`src/rtl/lfsr_range_sampler.sv`:
```
// rtl/lfsr_range_sampler.sv - mask-and-reject range sampler for an LFSR stream with FWFT output FIFO
//
// Converts raw random words into unbiased integers in [0, N) and queues them
// for a ready/valid consumer. The random source cannot be stalled, so losses
// are counted rather than back-pressured.
//
// Optional feature macro: LFSR_RANGE_SAMPLER_STATS_EN
//   defined   : reject_cnt / drop_cnt are live saturating counters
//   undefined : counter registers omitted, ports tied to 0
//
// Ports (top):
//   clk                 system clock
//   rst                 synchronous active-high reset
//   random_number       raw LFSR word
//   random_number_valid random_number valid this cycle
//   range_n             bound N, 0 means 2^DATA_WIDTH
//   cfg_valid           load range_n when cfg_ready
//   cfg_ready           high in IDLE and RUN
//   out_data            sampled value in [0, N)
//   out_valid           FIFO not empty
//   out_ready           consumer accepts out_data
//   reject_cnt          rejected candidates, saturating
//   drop_cnt            accepted candidates lost to a full FIFO, saturating

module lfsr_range_sampler_fifo #(
  parameter int DATA_WIDTH = 16,
  parameter int FIFO_DEPTH = 8
) (
  input  logic                  clk,
  input  logic                  rst,
  input  logic                  flush,
  input  logic [DATA_WIDTH-1:0] s_tdata,
  input  logic                  s_tvalid,
  output logic                  s_tready,
  output logic [DATA_WIDTH-1:0] m_tdata,
  output logic                  m_tvalid,
  input  logic                  m_tready
);
  localparam int AW = $clog2(FIFO_DEPTH);

  logic [DATA_WIDTH-1:0] mem [FIFO_DEPTH];
  logic [AW-1:0]         wr_ptr;
  logic [AW-1:0]         rd_ptr;
  logic [AW:0]           count;
  logic                  push;
  logic                  pop;

  assign m_tvalid = (count != '0);
  assign m_tdata  = mem[rd_ptr];
  assign pop      = m_tvalid & m_tready;
  // Fullness is judged after the same-cycle pop, so a full FIFO being read
  // can still take a new entry.
  assign s_tready = (count != (AW+1)'(FIFO_DEPTH)) | pop;
  assign push     = s_tvalid & s_tready;

  always_ff @(posedge clk) begin
    if (rst || flush) begin
      wr_ptr <= '0;
      rd_ptr <= '0;
      count  <= '0;
    end else begin
      if (push) wr_ptr <= wr_ptr + 1'b1;
      if (pop)  rd_ptr <= rd_ptr + 1'b1;
      case ({push, pop})
        2'b10:   count <= count + 1'b1;
        2'b01:   count <= count - 1'b1;
        default: count <= count;
      endcase
    end
  end

  // Storage is cleared only by rst so out_data reads 0 out of reset; a flush
  // leaves stale data, which is harmless while out_valid is low.
  always_ff @(posedge clk) begin
    if (rst) begin
      for (int i = 0; i < FIFO_DEPTH; i++) mem[i] <= '0;
    end else if (push && !flush) begin
      mem[wr_ptr] <= s_tdata;
    end
  end
endmodule

module lfsr_range_sampler #(
  parameter int DATA_WIDTH = 16,
  parameter int FIFO_DEPTH = 8
) (
  input  logic                  clk,
  input  logic                  rst,
  input  logic [DATA_WIDTH-1:0] random_number,
  input  logic                  random_number_valid,
  input  logic [DATA_WIDTH-1:0] range_n,
  input  logic                  cfg_valid,
  output logic                  cfg_ready,
  output logic [DATA_WIDTH-1:0] out_data,
  output logic                  out_valid,
  input  logic                  out_ready,
  output logic [15:0]           reject_cnt,
  output logic [15:0]           drop_cnt
);
  localparam int IW = (DATA_WIDTH > 1) ? $clog2(DATA_WIDTH) : 1;

  typedef enum logic [1:0] {IDLE, CALC, RUN} state_t;

  state_t                state_q;
  state_t                state_d;
  logic                  cfg_accept;

  logic [DATA_WIDTH-1:0] n_q;
  logic [DATA_WIDTH-1:0] nm1;
  logic                  n_zero;
  logic [DATA_WIDTH-1:0] mask;
  logic                  seen;
  logic                  scan_bit;
  logic [IW-1:0]         bit_idx;

  logic [DATA_WIDTH-1:0] cand;
  logic                  cand_ok;
  logic                  s1_valid;
  logic                  s1_ok;
  logic [DATA_WIDTH-1:0] s1_cand;

  logic                  fifo_ready;
  logic                  fifo_push;

  always_ff @(posedge clk) begin
    if (rst) state_q <= IDLE;
    else     state_q <= state_d;
  end

  always_comb begin
    state_d   = state_q;
    cfg_ready = 1'b0;
    case (state_q)
      IDLE: begin
        cfg_ready = 1'b1;
        if (cfg_valid) state_d = CALC;
      end
      CALC: begin
        if (bit_idx == '0) state_d = RUN;
      end
      RUN: begin
        cfg_ready = 1'b1;
        if (cfg_valid) state_d = CALC;
      end
      default: state_d = IDLE;
    endcase
  end

  assign cfg_accept = cfg_valid & cfg_ready;
  assign nm1        = n_q - 1'b1;
  assign n_zero     = (n_q == '0);
  // Once the highest set bit of N-1 has been passed, every lower mask bit is 1.
  assign scan_bit   = seen | nm1[bit_idx];
  assign cand       = random_number & mask;
  assign cand_ok    = n_zero | (cand < n_q);

  always_ff @(posedge clk) begin
    if (rst) begin
      n_q      <= '0;
      mask     <= '0;
      seen     <= 1'b0;
      bit_idx  <= '0;
      s1_valid <= 1'b0;
      s1_ok    <= 1'b0;
      s1_cand  <= '0;
    end else if (cfg_accept) begin
      n_q      <= range_n;
      mask     <= '0;
      seen     <= 1'b0;
      bit_idx  <= IW'(DATA_WIDTH - 1);
      s1_valid <= 1'b0;
    end else begin
      if (state_q == CALC) begin
        mask[bit_idx] <= scan_bit;
        seen          <= scan_bit;
        bit_idx       <= bit_idx - 1'b1;
      end
      s1_valid <= (state_q == RUN) && random_number_valid;
      s1_ok    <= cand_ok;
      s1_cand  <= cand;
    end
  end

  // A config accept flushes stage 1 and the FIFO in the same edge, so the
  // stage-2 write it would race with is suppressed here.
  assign fifo_push = s1_valid & s1_ok & ~cfg_accept & fifo_ready;

  lfsr_range_sampler_fifo #(
    .DATA_WIDTH(DATA_WIDTH),
    .FIFO_DEPTH(FIFO_DEPTH)
  ) u_fifo (
    .clk      (clk),
    .rst      (rst),
    .flush    (cfg_accept),
    .s_tdata  (s1_cand),
    .s_tvalid (fifo_push),
    .s_tready (fifo_ready),
    .m_tdata  (out_data),
    .m_tvalid (out_valid),
    .m_tready (out_ready)
  );

`ifdef LFSR_RANGE_SAMPLER_STATS_EN
  logic rej_event;
  logic drop_event;

  assign rej_event  = s1_valid & ~s1_ok & ~cfg_accept;
  assign drop_event = s1_valid & s1_ok & ~fifo_ready & ~cfg_accept;

  always_ff @(posedge clk) begin
    if (rst || cfg_accept) begin
      reject_cnt <= '0;
      drop_cnt   <= '0;
    end else begin
      if (rej_event && reject_cnt != 16'hFFFF) reject_cnt <= reject_cnt + 1'b1;
      if (drop_event && drop_cnt != 16'hFFFF)  drop_cnt   <= drop_cnt + 1'b1;
    end
  end
`else
  assign reject_cnt = '0;
  assign drop_cnt   = '0;
`endif
endmodule
```
`config.mk`:
```
export PLATFORM = ihp-sg13g2
export DESIGN_NAME = lfsr_range_sampler
export DESIGN_NICKNAME = d
export VERILOG_FILES = /design/src/rtl/lfsr_range_sampler.sv
export SDC_FILE = /design/constraint.sdc
export NUM_CORES = 1
export LEC_CHECK = 0
export ABC_CLOCK_PERIOD_IN_PS = 1800
export BUFFER_PORTS_ARGS = -buffer_cell sg13g2_buf_4
export CAP_MARGIN = 10
export CORE_ASPECT_RATIO = 0.6
export CORE_UTILIZATION = 45
export DETAILED_ROUTE_END_ITERATION = 16
export HOLD_SLACK_MARGIN = 0.05
export PLACE_DENSITY = 0.73
export SYNTH_ARGS = -nofsm -noshare
export SYNTH_HDL_FRONTEND = slang
export SYNTH_HIERARCHICAL = 1
export SYNTH_SLANG_ARGS = --single-unit
```
`constraint.sdc`:
```
create_clock -name clk -period 1.8 [get_ports clk]
set_input_delay 0.18 -clock clk [delete_from_list [all_inputs] [get_ports clk]]
set_output_delay 0.18 -clock clk [all_outputs]
set_load 0.05 [all_outputs]
```
### Yosys cells after proc, flatten, opt, wreduce, memory -nomap -nowiden

Memories as Yosys holds them, arrays and structs flattened. A register that Yosys moved wholly into a read port is not among the register bits.
Index checks and enable logic that the tools add are counted.

* bits of input ports: 37
* memories kept: 1
* output and inout port bits: 50
* bits in writable memories: 128
* logic and storage cells: 76
* bits in registers: 67

Memories
* u_fifo.mem: words 8, bits a word 16, read ports 1, clocked after Yosys merged registers in 1, write ports 8, RTL line 41 `logic [DATA_WIDTH-1:0] mem [FIFO_DEPTH];`

* bitwise logic cells: 11
* $lt $le $gt $ge: 3
* eq/ne operators: 7
* reduce and logical (&&, ||, !) cells: 15
* mux-type cells: 22
* $add $sub $neg: 6

Operator list (number)
* $and A16 B16 Y16: 1
* $bwmux W16: 1
* $logic_not A16 Y1: 1
* $lt A16 B16 Y1: 1
* $mux W16: 1
* $reduce_or A16 Y1: 1
* $sub A16 B1 Y16 const B: 1
* $mux W1: 9
* $mux W3: 3
* $mux W4: 2
* $pmux W4 S2: 1
* $sub A4 B1 Y4 const B: 2
* $add A3 B1 Y3 const B: 2
* $and A1 B1 Y1: 6
* $lt A4 B5 Y1 const B: 1
* $add A4 B1 Y4 const B: 1
* $bmux W1 S4: 1
* $demux W1 S4: 1
* $eq A2 B1 Y1 const B: 2
* $eq A2 B2 Y1 const B: 2
* $ge A4 B1 Y1 const B: 1
* $logic_not A4 Y1: 1
* $mux W2: 2
* $ne A4 B4 Y1 const B: 1
* 13 further kinds: 19

### Longest topological paths before layout

Gate-level depths: netlist of run 1.

* word-level depth: 14
* mapped depth: 13
* depth with buffers taken out: 8

### By module

The synthesis of run 1 kept the hierarchy.

By module, submodules not included
* lfsr_range_sampler_fifo: instances 1, area an instance 13424.7 sq um, seq. area each 6907.4 sq um, cells each 583
* lfsr_range_sampler: instances 1, area an instance 6161.3 sq um, seq. area each 2792.4 sq um, cells each 439

### Worst setup path before layout of run 1

OpenSTA, ideal clock, no wires.

* path kind: register to register
* start point: register state_q[0]
* end point: memory u_fifo.mem[1][10]
* stages on the path, launching flop included: 13
* required time: 1682 ps
* period minus slack after synthesis: 1820 ps
* library setup time: 118 ps
* path buffers: 5
* setup slack: -20 ps
* arrival: 1702 ps
* cell sequence: dfrbpq_1 inv_1 nand2_1 buf_1 buf_1 and4_1 buf_8 nor2b_2 nor2b_1 nand3_1 buf_4 buf_8 mux2_1

RTL lines
* start: declaration: RTL line 104 `state_t state_q;`
* start signal: assignment: RTL line 127 `else state_q <= state_d;`
* end: declaration: RTL line 41

==> impl_summary.txt, run 1 <==
----------------------------------------------------
[Timing]
  Final setup skew ... 0.006470 ns
  Slew at the pin closest to its max-slew limit ... 0.3881 ns
  Fin worst setup slack ... about 0.07 ns
  Period minus WS final ... approximately 1.7 ns
  Max-Slew Margin vs Limit ... between 80 and 90%
  # setup viols final ... 0
  Pins over their fanout limit ... 1
  Number of hold violations in the final report ... 0
  Max-slew violation count ... 0
  RSZ-0062 raised after global routing ... true
  Maximum frequency from static timing analysis ... 578.6 MHz
  Post-route fraction of the period consumed by the critical path ... a little over nine tenths

[Yosys]
  Cell types occupying the most area after synthesis ... dfrbpq_1 (50%), mux2_1 (14%), nor2b_1 (6.4%), mux4_1 (6.2%), nand2_1 (3.5%)
  Largest area contributor in the netlist ... dfrbpq_1
  Number of register bits inferred by synthesis ... slightly below 200
  Number of instances in the synthesized netlist ... just over 1,000
  Warnings from Yosys ... 4
  Yosys top cell area share ... between 40% and 50%
  Syn Area/Cell ... 19.16 um^2
  Post-synthesis sequential area ratio ... about half
  Dominant cell by count in the synthesized netlist ... dfrbpq_1
  Netlist cell types ... 39
  Cell types with the highest counts after synthesis ... dfrbpq_1 (198), mux2_1 (146), nor2b_1 (139)
  Top_reg_cell synth ... dfrbpq_1
  Cell area after technology mapping ... 19,590 um^2

[Global route]
  Number of antenna violations at the first check in global routing ... 0
  Wire length of the first global-routing pass ... around 58,000 um
  Congestion Overflow GR ... 0
  Vias in the first global route ... 8,434
  Largest net degree at the start of global routing ... 17
  Global routing usage summed across all routing layers ... under 10%

[Cells and area]
  Signed area change from the synthesized netlist to the final layout ... 20.95%
  Post-route core utilization ... a little under three fifths
  Post-layout instance count excluding filler cells ... about 1,400
  Fill cell total of the finished layout ... approximately 2,200
  Final #Nets ... about 1,400
  Proportion of layout cells with a drive suffix above 1 ... a little over a tenth
  Final antenna diode count ... 0

[Floorplanning]
  Core outline area ... approximately 43,000 um^2
  Floorplan die width ... just over 300 um
  Die extent in y ... 196.6 um
  Rows ... 42
  Die area ... between 50,000 and 60,000 um^2
  Starting density of the core ... 45.90%
  Number of tap cells added at floorplan ... 0
  Total I/O pin count ... 87

[Worst setup path]
  Worst R2R Start ... u_fifo/count[3]
  CP Data Required Time ... 2.05 ns
  Start-to-end type of the worst setup path ... flip-flop to flip-flop
  Highest net fanout along the worst path ... 8
  Critical path startpoint category ... flip-flop
  Worst setup EP type ... flip-flop
  Arrival time worst endpoint ... around 2.0 ns
  Setup crit start ... u_fifo/count[3]

[Routing]
  DR iter-0 viols ... ~350
  Metal3 wirelength from detailed routing ... 18,860 um
  Antenna-violating nets left ... 0
  Per-cell routed wire length ... roughly 27 um
  Avg Vias per Cell ... ~5.6
  Pre-Repair DR Iteration Count ... 4
  Total vias in the final route ... 7,766
  Drc violations ... 0
  Final wirelength ... between 30,000 and 40,000 um
  Detail Route Metal4 WL ... approximately 500 um
  Post-route Metal2 wirelength ... between 15,000 and 20,000 um
  Highest metal used ... Metal4

[Power]
  Leakage Power ... 1331 nW
  Maximum VDD drop ... between 7000 and 8000 uV
  Ratio of total power to cell area ... 449.6 nW/um^2
  Total power after layout ... between 0.01 and 0.015 W

[Flow run]
  Max-capacitance violation count ... 0

[Place]
  Worst slack at placement ... 0.05128 ns
  GP Congestion ... 0.4924
  Final HPWL from detailed placement ... 28,250 um
  Number of placed cells counting well taps ... roughly 1,300
  Port Buffers ... 54

[Clock tree]
  CTS tree ... done
  Buffer levels on the longest clock path ... 3
  Clock H-tree levels ... 5
  Insertion delay to the later sink of the worst-skew pair ... around 0.38 ns
  Total clock sinks ... a little under 200
  Clock-pin slew on the worst setup and hold paths ... approximately 0.030 ns
  Number of buffers added by the clock tree synthesis step ... roughly 50
  Root Buffer ... buf_8

[Run status]
  Status ... finished with violations
  Failing checks ... max-fanout violations

[Min path]
  Worst hold path startpoint ... random_number[13]
  Tightest Hold Check Type ... input pin to flip-flop

----------------------------------------------------
what timing repair did:
item | in CTS | in global routing
setup endpoints to repair | 0 | 107
hold buffers | 18 | 0
endpoints found under the hold margin | 20 | 0
setup buffers | 0 | 1
resized for setup | 0 | 18
path summary, 6_finish.rpt:
path,to,slack (ns),cells after the start
setup / recovery,u_fifo/mem[6][3],0.07,8
hold / removal,s1_cand[13],0.09,4
setup reg to reg,u_fifo/mem[6][3],0.07,8
hold reg to reg,s1_cand[3],0.29,2
area by class of cell:
cell class	count	area, um^2	share of cell area, %
multi-input combinational	690	8622	36.39
sequential	198	9702	40.95
inverter	14	90.72	0.3829
clock buffer	49	1504	6.349
tie	230	1669	7.046
clock inverter	6	32.66	0.1379
timing repair buffer	189	2070	8.739
through the flow:
stage,instance area (um^2),hold WS [ns],setup TNS [ns]
6_report,23690,0.08943,0
4_1_cts,23630,0.06137,0
3_3_place_gp,21790,0.2817,0
5_1_grt,23690,0.08124,-0.3225
2_1_floorplan,21240,0.2667,0
3_5_place_dp,21790,0.2834,0
where the power goes:
group / switching [W] / internal [W]
logic: 0.000402 / 0.000193
registers: 0.0000386 / 0.00601
clock network: 0.00135 / 0.00265
total: 0.00180 / 0.00885
flip-flops by register name (all words and copies together) (netlist names), named ones only:
signal,cells
n_q,16
u_fifo/mem,128
u_fifo/rd_ptr,3
u_fifo/count,4
mask,16
s1_valid,1
s1_cand,16
bit_idx,4
seen,1
state_q,2
u_fifo/wr_ptr,3
s1_ok,1
cell families after synthesis:
logic type | Yosys count | share of synthesized area, %
compound gates | 120 | 5.955
xor+xnor | 12 | 0.8893
buf+inv | 131 | 6.346
flops | 198 | 49.52
mux | 178 | 19.75
other cells | 3 | 0.1112
simple gates | 380 | 17.43
cell usage in the layout (no fill, tap or decap), types with 18 or more instances in the layout:
cell	count
dfrbpq_1	197
o21ai_1	34
buf_8	37
buf_4	61
tiehi	198
nand2b_1	18
nor2b_1	139
a21oi_1	65
tielo	32
mux2_1	146
mux4_1	32
buf_1	91
nor2_1	36
nand2_1	95
dlygate4sd3_1	18
inv_1	18
worst max-delay path, stage by stage, from the launching register on:
cell	delay (ns)
dfrbpq_1	0.22
nor2b_2	0.11
and2_1	0.17
inv_8	0.05
and4_1	0.21
nand3_1	0.16
nor4_2	0.21
buf_1	0.26
mux2_1	0.21
routing by layer:
metal	track usage, %	vias to the layer above
Metal2	17.63	3509
Metal1	-	4148
Metal5	0	-
Metal4	0	0
Metal3	15.48	109
No activity file was read; power rests on OpenSTA's default activity.
==> inputs of run 2 (changes only) <==
--- a/config.mk
+++ b/config.mk
@@ -6,14 +6,14 @@
 export NUM_CORES = 1
 export LEC_CHECK = 0
 export ABC_CLOCK_PERIOD_IN_PS = 1800
-export BUFFER_PORTS_ARGS = -buffer_cell sg13g2_buf_4
 export CAP_MARGIN = 10
 export CORE_ASPECT_RATIO = 0.6
 export CORE_UTILIZATION = 45
 export DETAILED_ROUTE_END_ITERATION = 16
+export DONT_BUFFER_PORTS = 1
+export GPL_TIMING_DRIVEN = 0
 export HOLD_SLACK_MARGIN = 0.05
-export PLACE_DENSITY = 0.73
+export PLACE_DENSITY = 0.71
 export SYNTH_ARGS = -nofsm -noshare
 export SYNTH_HDL_FRONTEND = slang
-export SYNTH_HIERARCHICAL = 1
 export SYNTH_SLANG_ARGS = --single-unit
==> impl_summary.txt, run 2 <==
----------------------------------------------------
[Place]
  Worst slack at placement ... -0.2320 ns
  Port Buffers ... 0
  Final HPWL from detailed placement ... roughly 35,000 um
  Number of placed cells counting well taps ... roughly 1,300
  GP Congestion ... 0.5046

[Worst setup path]
  Delay of the slowest cell on the worst path ... about 0.22 ns
  Worst setup EP type ... flip-flop
  Critical path startpoint category ... flip-flop
  Reg-to-reg critical path endpoint ... mask[4]
  Worst R2R Start ... n_q[0]
  Count of cells along the worst register-to-register path ... 11
  Highest-delay cell along the critical path ... nor4_2
  Crit path cell chain ... buf_16 -> nor4_2 -> buf_2 -> nand4_1 -> a21oi_1 -> a22oi_1 -> a22oi_1 -> buf_4 -> buf_8 -> buf_4 -> a21oi_1
  Arrival time worst endpoint ... just under 2 ns
  Highest net fanout along the worst path ... 8
  Start-to-end type of the worst setup path ... flip-flop to flip-flop
  CP Data Required Time ... a little over 2 ns
  Register-to-register path setup slack ... ~0.071 ns
  Kind of cell adding the most delay to the critical path ... buffers and inverters
  Buf+Inv Stages, Crit Path ... 5

[Timing]
  Final setup skew ... between 0.009 and 0.01 ns
  Post-route fraction of the period consumed by the critical path ... 96.04%
  # setup viols final ... 0
  Worst hold-check slack ... 0.07516 ns
  Max-slew violation count ... 0
  Maximum frequency from static timing analysis ... a little under 600 MHz
  Pins over their fanout limit ... 1
  Final TNS setup ... 0 ns
  Fin worst setup slack ... between 0.07 and 0.08 ns
  Max-Slew Margin vs Limit ... between 80 and 90%
  RSZ-0062 raised after global routing ... true
  Number of hold violations in the final report ... 0
  Slew at the pin closest to its max-slew limit ... around 0.32 ns
  Period minus WS final ... 1.729 ns

[Floorplanning]
  Rows ... 42
  Die extent in y ... 196.1 um
  Floorplan die width ... 303.5 um
  Starting density of the core ... between 40% and 50%
  Total I/O pin count ... 87
  Core outline area ... approximately 43,000 um^2
  Die area ... 59,530 um^2
  Number of tap cells added at floorplan ... 0

[Global route]
  Global routing usage summed across all routing layers ... 9.689%
  Largest net degree at the start of global routing ... 17
  Vias in the first global route ... between 8,000 and 9,000
  Congestion Overflow GR ... 0
  Wire length of the first global-routing pass ... between 60,000 and 70,000 um
  Number of antenna violations at the first check in global routing ... 0

[Power]
  Share of power burned in combinational logic ... 6.9%
  Switching part of the total power ... roughly 18%
  Total power after layout ... around 0.011 W
  Ratio of total power to cell area ... roughly 450 nW/um^2
  Power share of the sequential group ... around 56%
  Leakage Power ... ~1300 nW
  Psw ... ~0.0019 W
  Internal power summed over all cells ... slightly below 0.009 W
  Clock network power share ... around 37%
  Maximum VDD drop ... 23,690 uV

[Min path]
  Worst hold path startpoint ... random_number[2]
  Worst Hold Depth ... 3
  WHS Endpoint ... s1_cand[2]
  Tightest Hold Check Type ... input pin to flip-flop

[Yosys]
  Largest area contributor in the netlist ... dfrbpq_1
  Warnings from Yosys ... 1
  Syn Area/Cell ... about 19 um^2
  Cell types with the highest counts after synthesis ... dfrbpq_1 (198), mux2_1 (130), nor2b_1 (121)
  Post-synthesis sequential area ratio ... 49.82%
  Top_reg_cell synth ... dfrbpq_1
  Yosys top cell area share ... ~50%
  Netlist cell types ... 37
  Number of register bits inferred by synthesis ... approximately 200
  Dominant cell by count in the synthesized netlist ... dfrbpq_1
  Number of instances in the synthesized netlist ... between 1,000 and 1,500
  Cell types occupying the most area after synthesis ... dfrbpq_1 (50%), mux2_1 (12%), mux4_1 (6.3%), nor2b_1 (5.6%), buf_1 (3.4%)
  Cell area after technology mapping ... just under 20,000 um^2

[Clock tree]
  Clock-pin slew on the worst setup and hold paths ... about 0.03 ns
  CTS tree ... done
  Clock H-tree levels ... 5
  Total clock sinks ... between 150 and 200
  Root Buffer ... buf_8
  Number of buffers added by the clock tree synthesis step ... 49
  Buffer levels on the longest clock path ... 3
  Insertion delay to the later sink of the worst-skew pair ... ~0.38 ns

[Routing]
  Avg Vias per Cell ... approximately 5.7
  Final wirelength ... 44,170 um
  Drc violations ... 0
  Antenna-violating nets left ... 0
  Per-cell routed wire length ... around 31 um
  Total vias in the final route ... between 8,000 and 9,000
  DR iter-0 viols ... 463
  Pre-Repair DR Iteration Count ... 7

[Run status]
  Failing checks ... max-fanout violations
  Status ... finished with violations

[Cells and area]
  Post-layout instance count excluding filler cells ... around 1,400
  Final antenna diode count ... 0
  Signed area change from the synthesized netlist to the final layout ... 22.41%
  Max FFs per register ... ~130
  Most frequent standard cell in the layout excluding fill and tap cells ... tiehi
  Final #Nets ... 1,452
  Register with the highest flop count ... u_fifo.mem
  Proportion of layout cells with a drive suffix above 1 ... between 10% and 20%
  Leading cell types in the layout, fill and taps excluded ... tiehi (198), dfrbpq_1 (195), buf_1 (137)

[Flow run]
  Max-capacitance violation count ... 0

----------------------------------------------------
-- run 2: cell types whose count changed in the layout (fill, tap and decap cells not counted), moves of 7 or more --
cell,previous run,this run
a22oi_1,10,25
buf_1,91,137
buf_2,15,31
buf_4,61,28
dlygate4sd3_1,18,25
inv_1,18,43
mux2_1,146,123
mux2_2,0,7
nand2_1,95,84
nand2b_1,18,30
nor2b_1,139,121
or2_1,7,0
-- run 2: logic make-up (layout without fill, tap and decap cells) --
family          after synthesis  count (layout)  share of synthesized area [%]
xor+xnor                     13              13                         0.9692
buf+inv                     168             324                          7.586
mux                         162             162                          18.38
flops                       198             198                          49.82
simple gates                350             350                          15.99
compound gates              142             142                          7.180
other cells                   2             230                        0.07455
-- run 2: timing repair --
| action | 4_1_cts | 5_1_grt |
|---|---|---|
| hold buffers | 25 | 0 |
| setup buffers | 7 | 6 |
| pin swaps | 5 | 12 |
| setup endpoints to repair | 93 | 60 |
| endpoints found under the hold margin | 26 | 0 |
| resized for setup | 31 | 29 |
-- run 2: how the worst max path moves through the flow --
| stage | endpoint | cells past startpoint | from | slack [ns] |
|---|---|---|---|---|
| 4_1_cts | out_data[7] | 5 | flip-flop | 0.003 |
| 3_5_place_dp | u_fifo.mem[3][13] | 9 | state_q[0] | -0.23 |
| 6_report | mask[4] | 11 | n_q[0] | 0.07 |
| 5_1_grt | mask[13] | 10 | n_q[1] | -0.007 |
| 3_3_place_gp | u_fifo.mem[3][12] | 8 | state_q[0] | -0.05 |
| 2_1_floorplan | u_fifo.mem[1][0] | 8 | state_q[0] | 0.35 |
-- run 2: cell type report --
| type | count | area [um^2] |
|---|---|---|
| Clock buffer | 49 | 1504 |
| Multi-Input combinational cell | 667 | 8344 |
| Timing Repair Buffer | 104 | 1112 |
| Sequential cell | 198 | 9705 |
| Inverter | 38 | 208.7 |
| Buffer | 127 | 1257 |
| Fill cell | 2219 | 18690 |
| Tie cell | 230 | 1669 |
| Clock inverter | 6 | 32.66 |
-- run 2: per-layer routing --
metal | part of all wire, % | track usage (%) | wire length (um)
Metal5 | 0 | 0 | 0
Metal4 | 1.9 | 0.1010 | 823
Metal3 | 51 | 17.99 | 22340
Metal2 | 48 | 20.87 | 21000
-- run 2: worst min-delay path, cell delays in order --
cell and delay (ns):
and2_1 0.10, nand2_1 0.06, a21oi_1 0.07
-- run 2: power groups by stage --
| stage | registers, W | clock network (W) | logic [W] |
|---|---|---|---|
| 2_1_floorplan | 0.00608 | 0 | 0.000472 |
| 3_5_place_dp | 0.00608 | 0 | 0.000642 |
| 4_1_cts | 0.00603 | 0.00405 | 0.000697 |
| 5_1_grt | 0.00603 | 0.00425 | 0.000811 |
| 6_report | 0.00603 | 0.00406 | 0.000752 |
| 3_3_place_gp | 0.00608 | 0 | 0.000598 |
-- run 2: metrics by stage --
| step | utilization [%] | instance area, um^2 |
|---|---|---|
| floorplan | - | 21130 |
| global placement | 49.68 | 21130 |
| detailed placement | 50.81 | 21600 |
| CTS | 55.69 | 23680 |
| global route | 56.05 | 23830 |
| finish | 56.05 | 23830 |
==> inputs of run 3 (changes only) <==
--- a/config.mk
+++ b/config.mk
@@ -5,7 +5,8 @@
 export SDC_FILE = /design/constraint.sdc
 export NUM_CORES = 1
 export LEC_CHECK = 0
-export ABC_CLOCK_PERIOD_IN_PS = 1800
+export ABC_AREA = 1
+export ABC_CLOCK_PERIOD_IN_PS = 2200
 export CAP_MARGIN = 10
 export CORE_ASPECT_RATIO = 0.6
 export CORE_UTILIZATION = 45
==> constraint.sdc (replaced) <==
create_clock -name clk -period 2.2 [get_ports clk]
set_input_delay 0.22 -clock clk [delete_from_list [all_inputs] [get_ports clk]]
set_output_delay 0.22 -clock clk [all_outputs]
set_load 0.05 [all_outputs]
==> impl_summary.txt, run 3 <==
----------------------------------------------------
[Flow run]
  Max-capacitance violation count ... 0

[Yosys]
  Dominant cell by count in the synthesized netlist ... o21ai_1
  Cell types occupying the most area after synthesis ... dfrbpq_1 (54%), o21ai_1 (14%), nand2_1 (7.8%), a21oi_1 (5.1%), nor2_1 (4.0%)
  Netlist cell types ... 29
  Number of register bits inferred by synthesis ... about 200
  Number of instances in the synthesized netlist ... ~1,200
  Syn Area/Cell ... 14.89 um^2
  Post-synthesis sequential area ratio ... between 50 and 60%
  Warnings from Yosys ... 1
  Cell types with the highest counts after synthesis ... o21ai_1 (272), dfrbpq_1 (198), nand2_1 (194)
  Largest area contributor in the netlist ... dfrbpq_1
  Top_reg_cell synth ... dfrbpq_1
  Yosys top cell area share ... 53.60%
  Cell area after technology mapping ... between 15,000 and 20,000 um^2

[Min path]
  WHS Endpoint ... s1_cand[7]
  Worst Hold Depth ... 4
  Worst hold path startpoint ... random_number[7]
  Tightest Hold Check Type ... input pin to flip-flop

[Clock tree]
  Buffer levels on the longest clock path ... 3
  Insertion delay to the later sink of the worst-skew pair ... ~0.38 ns
  Root Buffer ... buf_8
  Clock H-tree levels ... 5
  Total clock sinks ... about 200
  Number of buffers added by the clock tree synthesis step ... just under 50
  Clock-pin slew on the worst setup and hold paths ... 0.03 ns
  CTS tree ... done

[Global route]
  Vias in the first global route ... 9,337
  Number of antenna violations at the first check in global routing ... 0
  Wire length of the first global-routing pass ... 66,280 um
  Global routing usage summed across all routing layers ... a little over a tenth
  Largest net degree at the start of global routing ... 17
  Congestion Overflow GR ... 0

[Worst setup path]
  Kind of cell adding the most delay to the critical path ... simple AND/OR/NAND/NOR gates
  Reg-to-reg critical path endpoint ... mask[8]
  Buf+Inv Stages, Crit Path ... 5
  Count of cells along the worst register-to-register path ... 17
  Critical path startpoint category ... flip-flop
  Worst R2R Start ... n_q[0]
  Arrival time worst endpoint ... between 2 and 2.5 ns
  Highest net fanout along the worst path ... 8
  CP Data Required Time ... between 2 and 2.5 ns
  Start-to-end type of the worst setup path ... flip-flop to flip-flop
  Worst setup EP type ... flip-flop
  Highest-delay cell along the critical path ... dfrbpq_1
  Register-to-register path setup slack ... 0.1 ns
  Crit path cell chain ... nor2_2 -> nand4_1 -> buf_2 -> nor3_2 -> nand4_1 -> buf_2 -> nor3_2 -> buf_8 -> nand4_1 -> a21oi_2 -> nand2_2 -> nand2_2 -> nand2_2 -> buf_8 -> buf_4 -> nor2b_2 -> nor2b_2
  Number of logic stages on the critical path including buffering ... 17
  Delay of the slowest cell on the worst path ... between 0.15 and 0.2 ns

[Routing]
  Per-cell routed wire length ... about 28 um
  Final wirelength ... 43,930 um
  Avg Vias per Cell ... 5.626
  Pre-Repair DR Iteration Count ... 5
  Antenna-violating nets left ... 0
  DR iter-0 viols ... around 550
  Total vias in the final route ... between 8,000 and 9,000
  Drc violations ... 0

[Cells and area]
  Leading cell types in the layout, fill and taps excluded ... o21ai_1 (272), tiehi (198), dfrbpq_1 (197)
  Most frequent standard cell in the layout excluding fill and tap cells ... o21ai_1
  Final non-filler cell area ... approximately 22,000 um^2
  Post-layout instance count excluding filler cells ... 1,595
  Signed area change from the synthesized netlist to the final layout ... 22.85%
  Proportion of layout cells with a drive suffix above 1 ... 6.646%
  Post-route core utilization ... approximately 57%
  Footprint of the multi-input gates ... 6975 um^2
  Max FFs per register ... between 100 and 150
  Fill cell total of the finished layout ... between 2,000 and 2,500
  Final antenna diode count ... 0
  Register with the highest flop count ... u_fifo.mem
  Sequential cell area ... 9702 um^2
  Final #Nets ... 1,628

[Floorplanning]
  Starting density of the core ... 46.35%
  Total I/O pin count ... slightly below 90
  Die area ... about 56,000 um^2
  Floorplan die width ... approximately 300 um
  Die extent in y ... roughly 190 um
  Rows ... 40
  Number of tap cells added at floorplan ... 0
  Core outline area ... 39,050 um^2

[Power]
  Switching part of the total power ... a little under a fifth
  Internal power summed over all cells ... about 0.0073 W
  Clock network power share ... a little under two fifths
  Power share of the sequential group ... a little under three fifths
  Maximum VDD drop ... between 5000 and 6000 uV
  Leakage Power ... roughly 1200 nW
  Share of power burned in combinational logic ... 7.1%
  Ratio of total power to cell area ... about 400 nW/um^2
  Psw ... ~0.0016 W

[Run status]
  Failing checks ... max-fanout violations
  Status ... finished with violations

[Timing]
  Post-route fraction of the period consumed by the critical path ... 95.66%
  Number of hold violations in the final report ... 0
  # setup viols final ... 0
  Slew at the pin closest to its max-slew limit ... 0.3641 ns
  Period minus WS final ... 2.104 ns
  Max-slew violation count ... 0
  RSZ-0062 raised after global routing ... true
  Max-Slew Margin vs Limit ... a little under nine tenths
  Pins over their fanout limit ... 1
  Final setup skew ... about 0.0073 ns
  Maximum frequency from static timing analysis ... about 480 MHz

[Place]
  Number of placed cells counting well taps ... ~1,500
  Post-Place Cell Area ... between 20,000 and 25,000 um^2
  GP Congestion ... about 0.47
  Final HPWL from detailed placement ... 35,110 um
  Port Buffers ... 0

----------------------------------------------------
run 3: per-layer routing:
| layer | wire [um] | GRT usage (%) | vias up |
|---|---|---|---|
| Metal2 | 19080 | 20.78 | 4057 |
| Metal5 | 178 | 0.08686 | - |
| Metal4 | 1362 | 0.08436 | 12 |
| Metal3 | 23310 | 20.72 | 259 |
| Metal1 | - | - | 4646 |
run 3: layout make-up:
cell class | count | share of cell area, %
Sequential cell | 198 | 43.64
Multi-Input combinational cell | 790 | 31.37
Tie cell | 230 | 7.508
Clock buffer | 49 | 6.766
Timing Repair Buffer | 98 | 4.138
Inverter | 133 | 3.313
Buffer | 91 | 3.118
Clock inverter | 6 | 0.1469
run 3: how the worst max path moves through the flow:
stage,startpoint,end,slack (ns)
after floorplan,n_q[0],mask[13],0.59
after global placement,n_q[3],mask[8],0.08
after detailed placement,n_q[3],mask[8],-0.35
after CTS,flip-flop,out_data[4],0.01
after global routing,n_q[1],mask[8],-0.04
final,n_q[0],mask[8],0.1
run 3: worst min-delay path, delay by kind of cell:
| kind | cells | cell delay (ns) |
|---|---|---|
| AND/OR/NAND/NOR | 1 | 0.05 |
| AO/OA/AOI/OAI | 2 | 0.11 |
| buffers and inverters | 1 | 0.05 |
run 3: metrics by stage:
step / worst slack (ns) / hold WS [ns] / setup TNS (ns) / total power (W)
after global placement: 0.07626 / 0.2776 / 0 / 0.005535
final: 0.09556 / 0.09139 / 0 / 0.008898
after detailed placement: -0.3461 / 0.2809 / -2.699 / 0.005592
after floorplan: 0.5917 / 0.2679 / 0 / 0.005410
after CTS: 0.01150 / 0.05623 / 0 / 0.008881
after global routing: -0.03593 / 0.06809 / -0.2061 / 0.009137
run 3: cells by family after synthesis:
| logic type | share of synthesized area (%) |
|---|---|
| flops | 53.60 |
| mux | 1.604 |
| other cells | 0.08021 |
| compound gates | 19.63 |
| buf+inv | 7.931 |
| xor+xnor | 0.4011 |
| simple gates | 16.75 |
run 3: what timing repair did:
item / in CTS / in global routing
gates cloned: 0 / 0
setup endpoints to repair: 24 / 46
hold buffers: 19 / 0
setup buffers: 5 / 3
endpoints found under the hold margin: 19 / 0
gates resized for setup: 14 / 7
pin swaps: 3 / 4
run 3: power groups by stage:
| stage | registers [W] | logic [W] | clock network [W] |
|---|---|---|---|
| 2_1_floorplan | 0.00502 | 0.000393 | 0 |
| 3_3_place_gp | 0.00502 | 0.000512 | 0 |
| 3_5_place_dp | 0.00502 | 0.000568 | 0 |
| 4_1_cts | 0.00498 | 0.000600 | 0.00330 |
| 5_1_grt | 0.00498 | 0.000690 | 0.00347 |
| 6_report | 0.00498 | 0.000630 | 0.00329 |
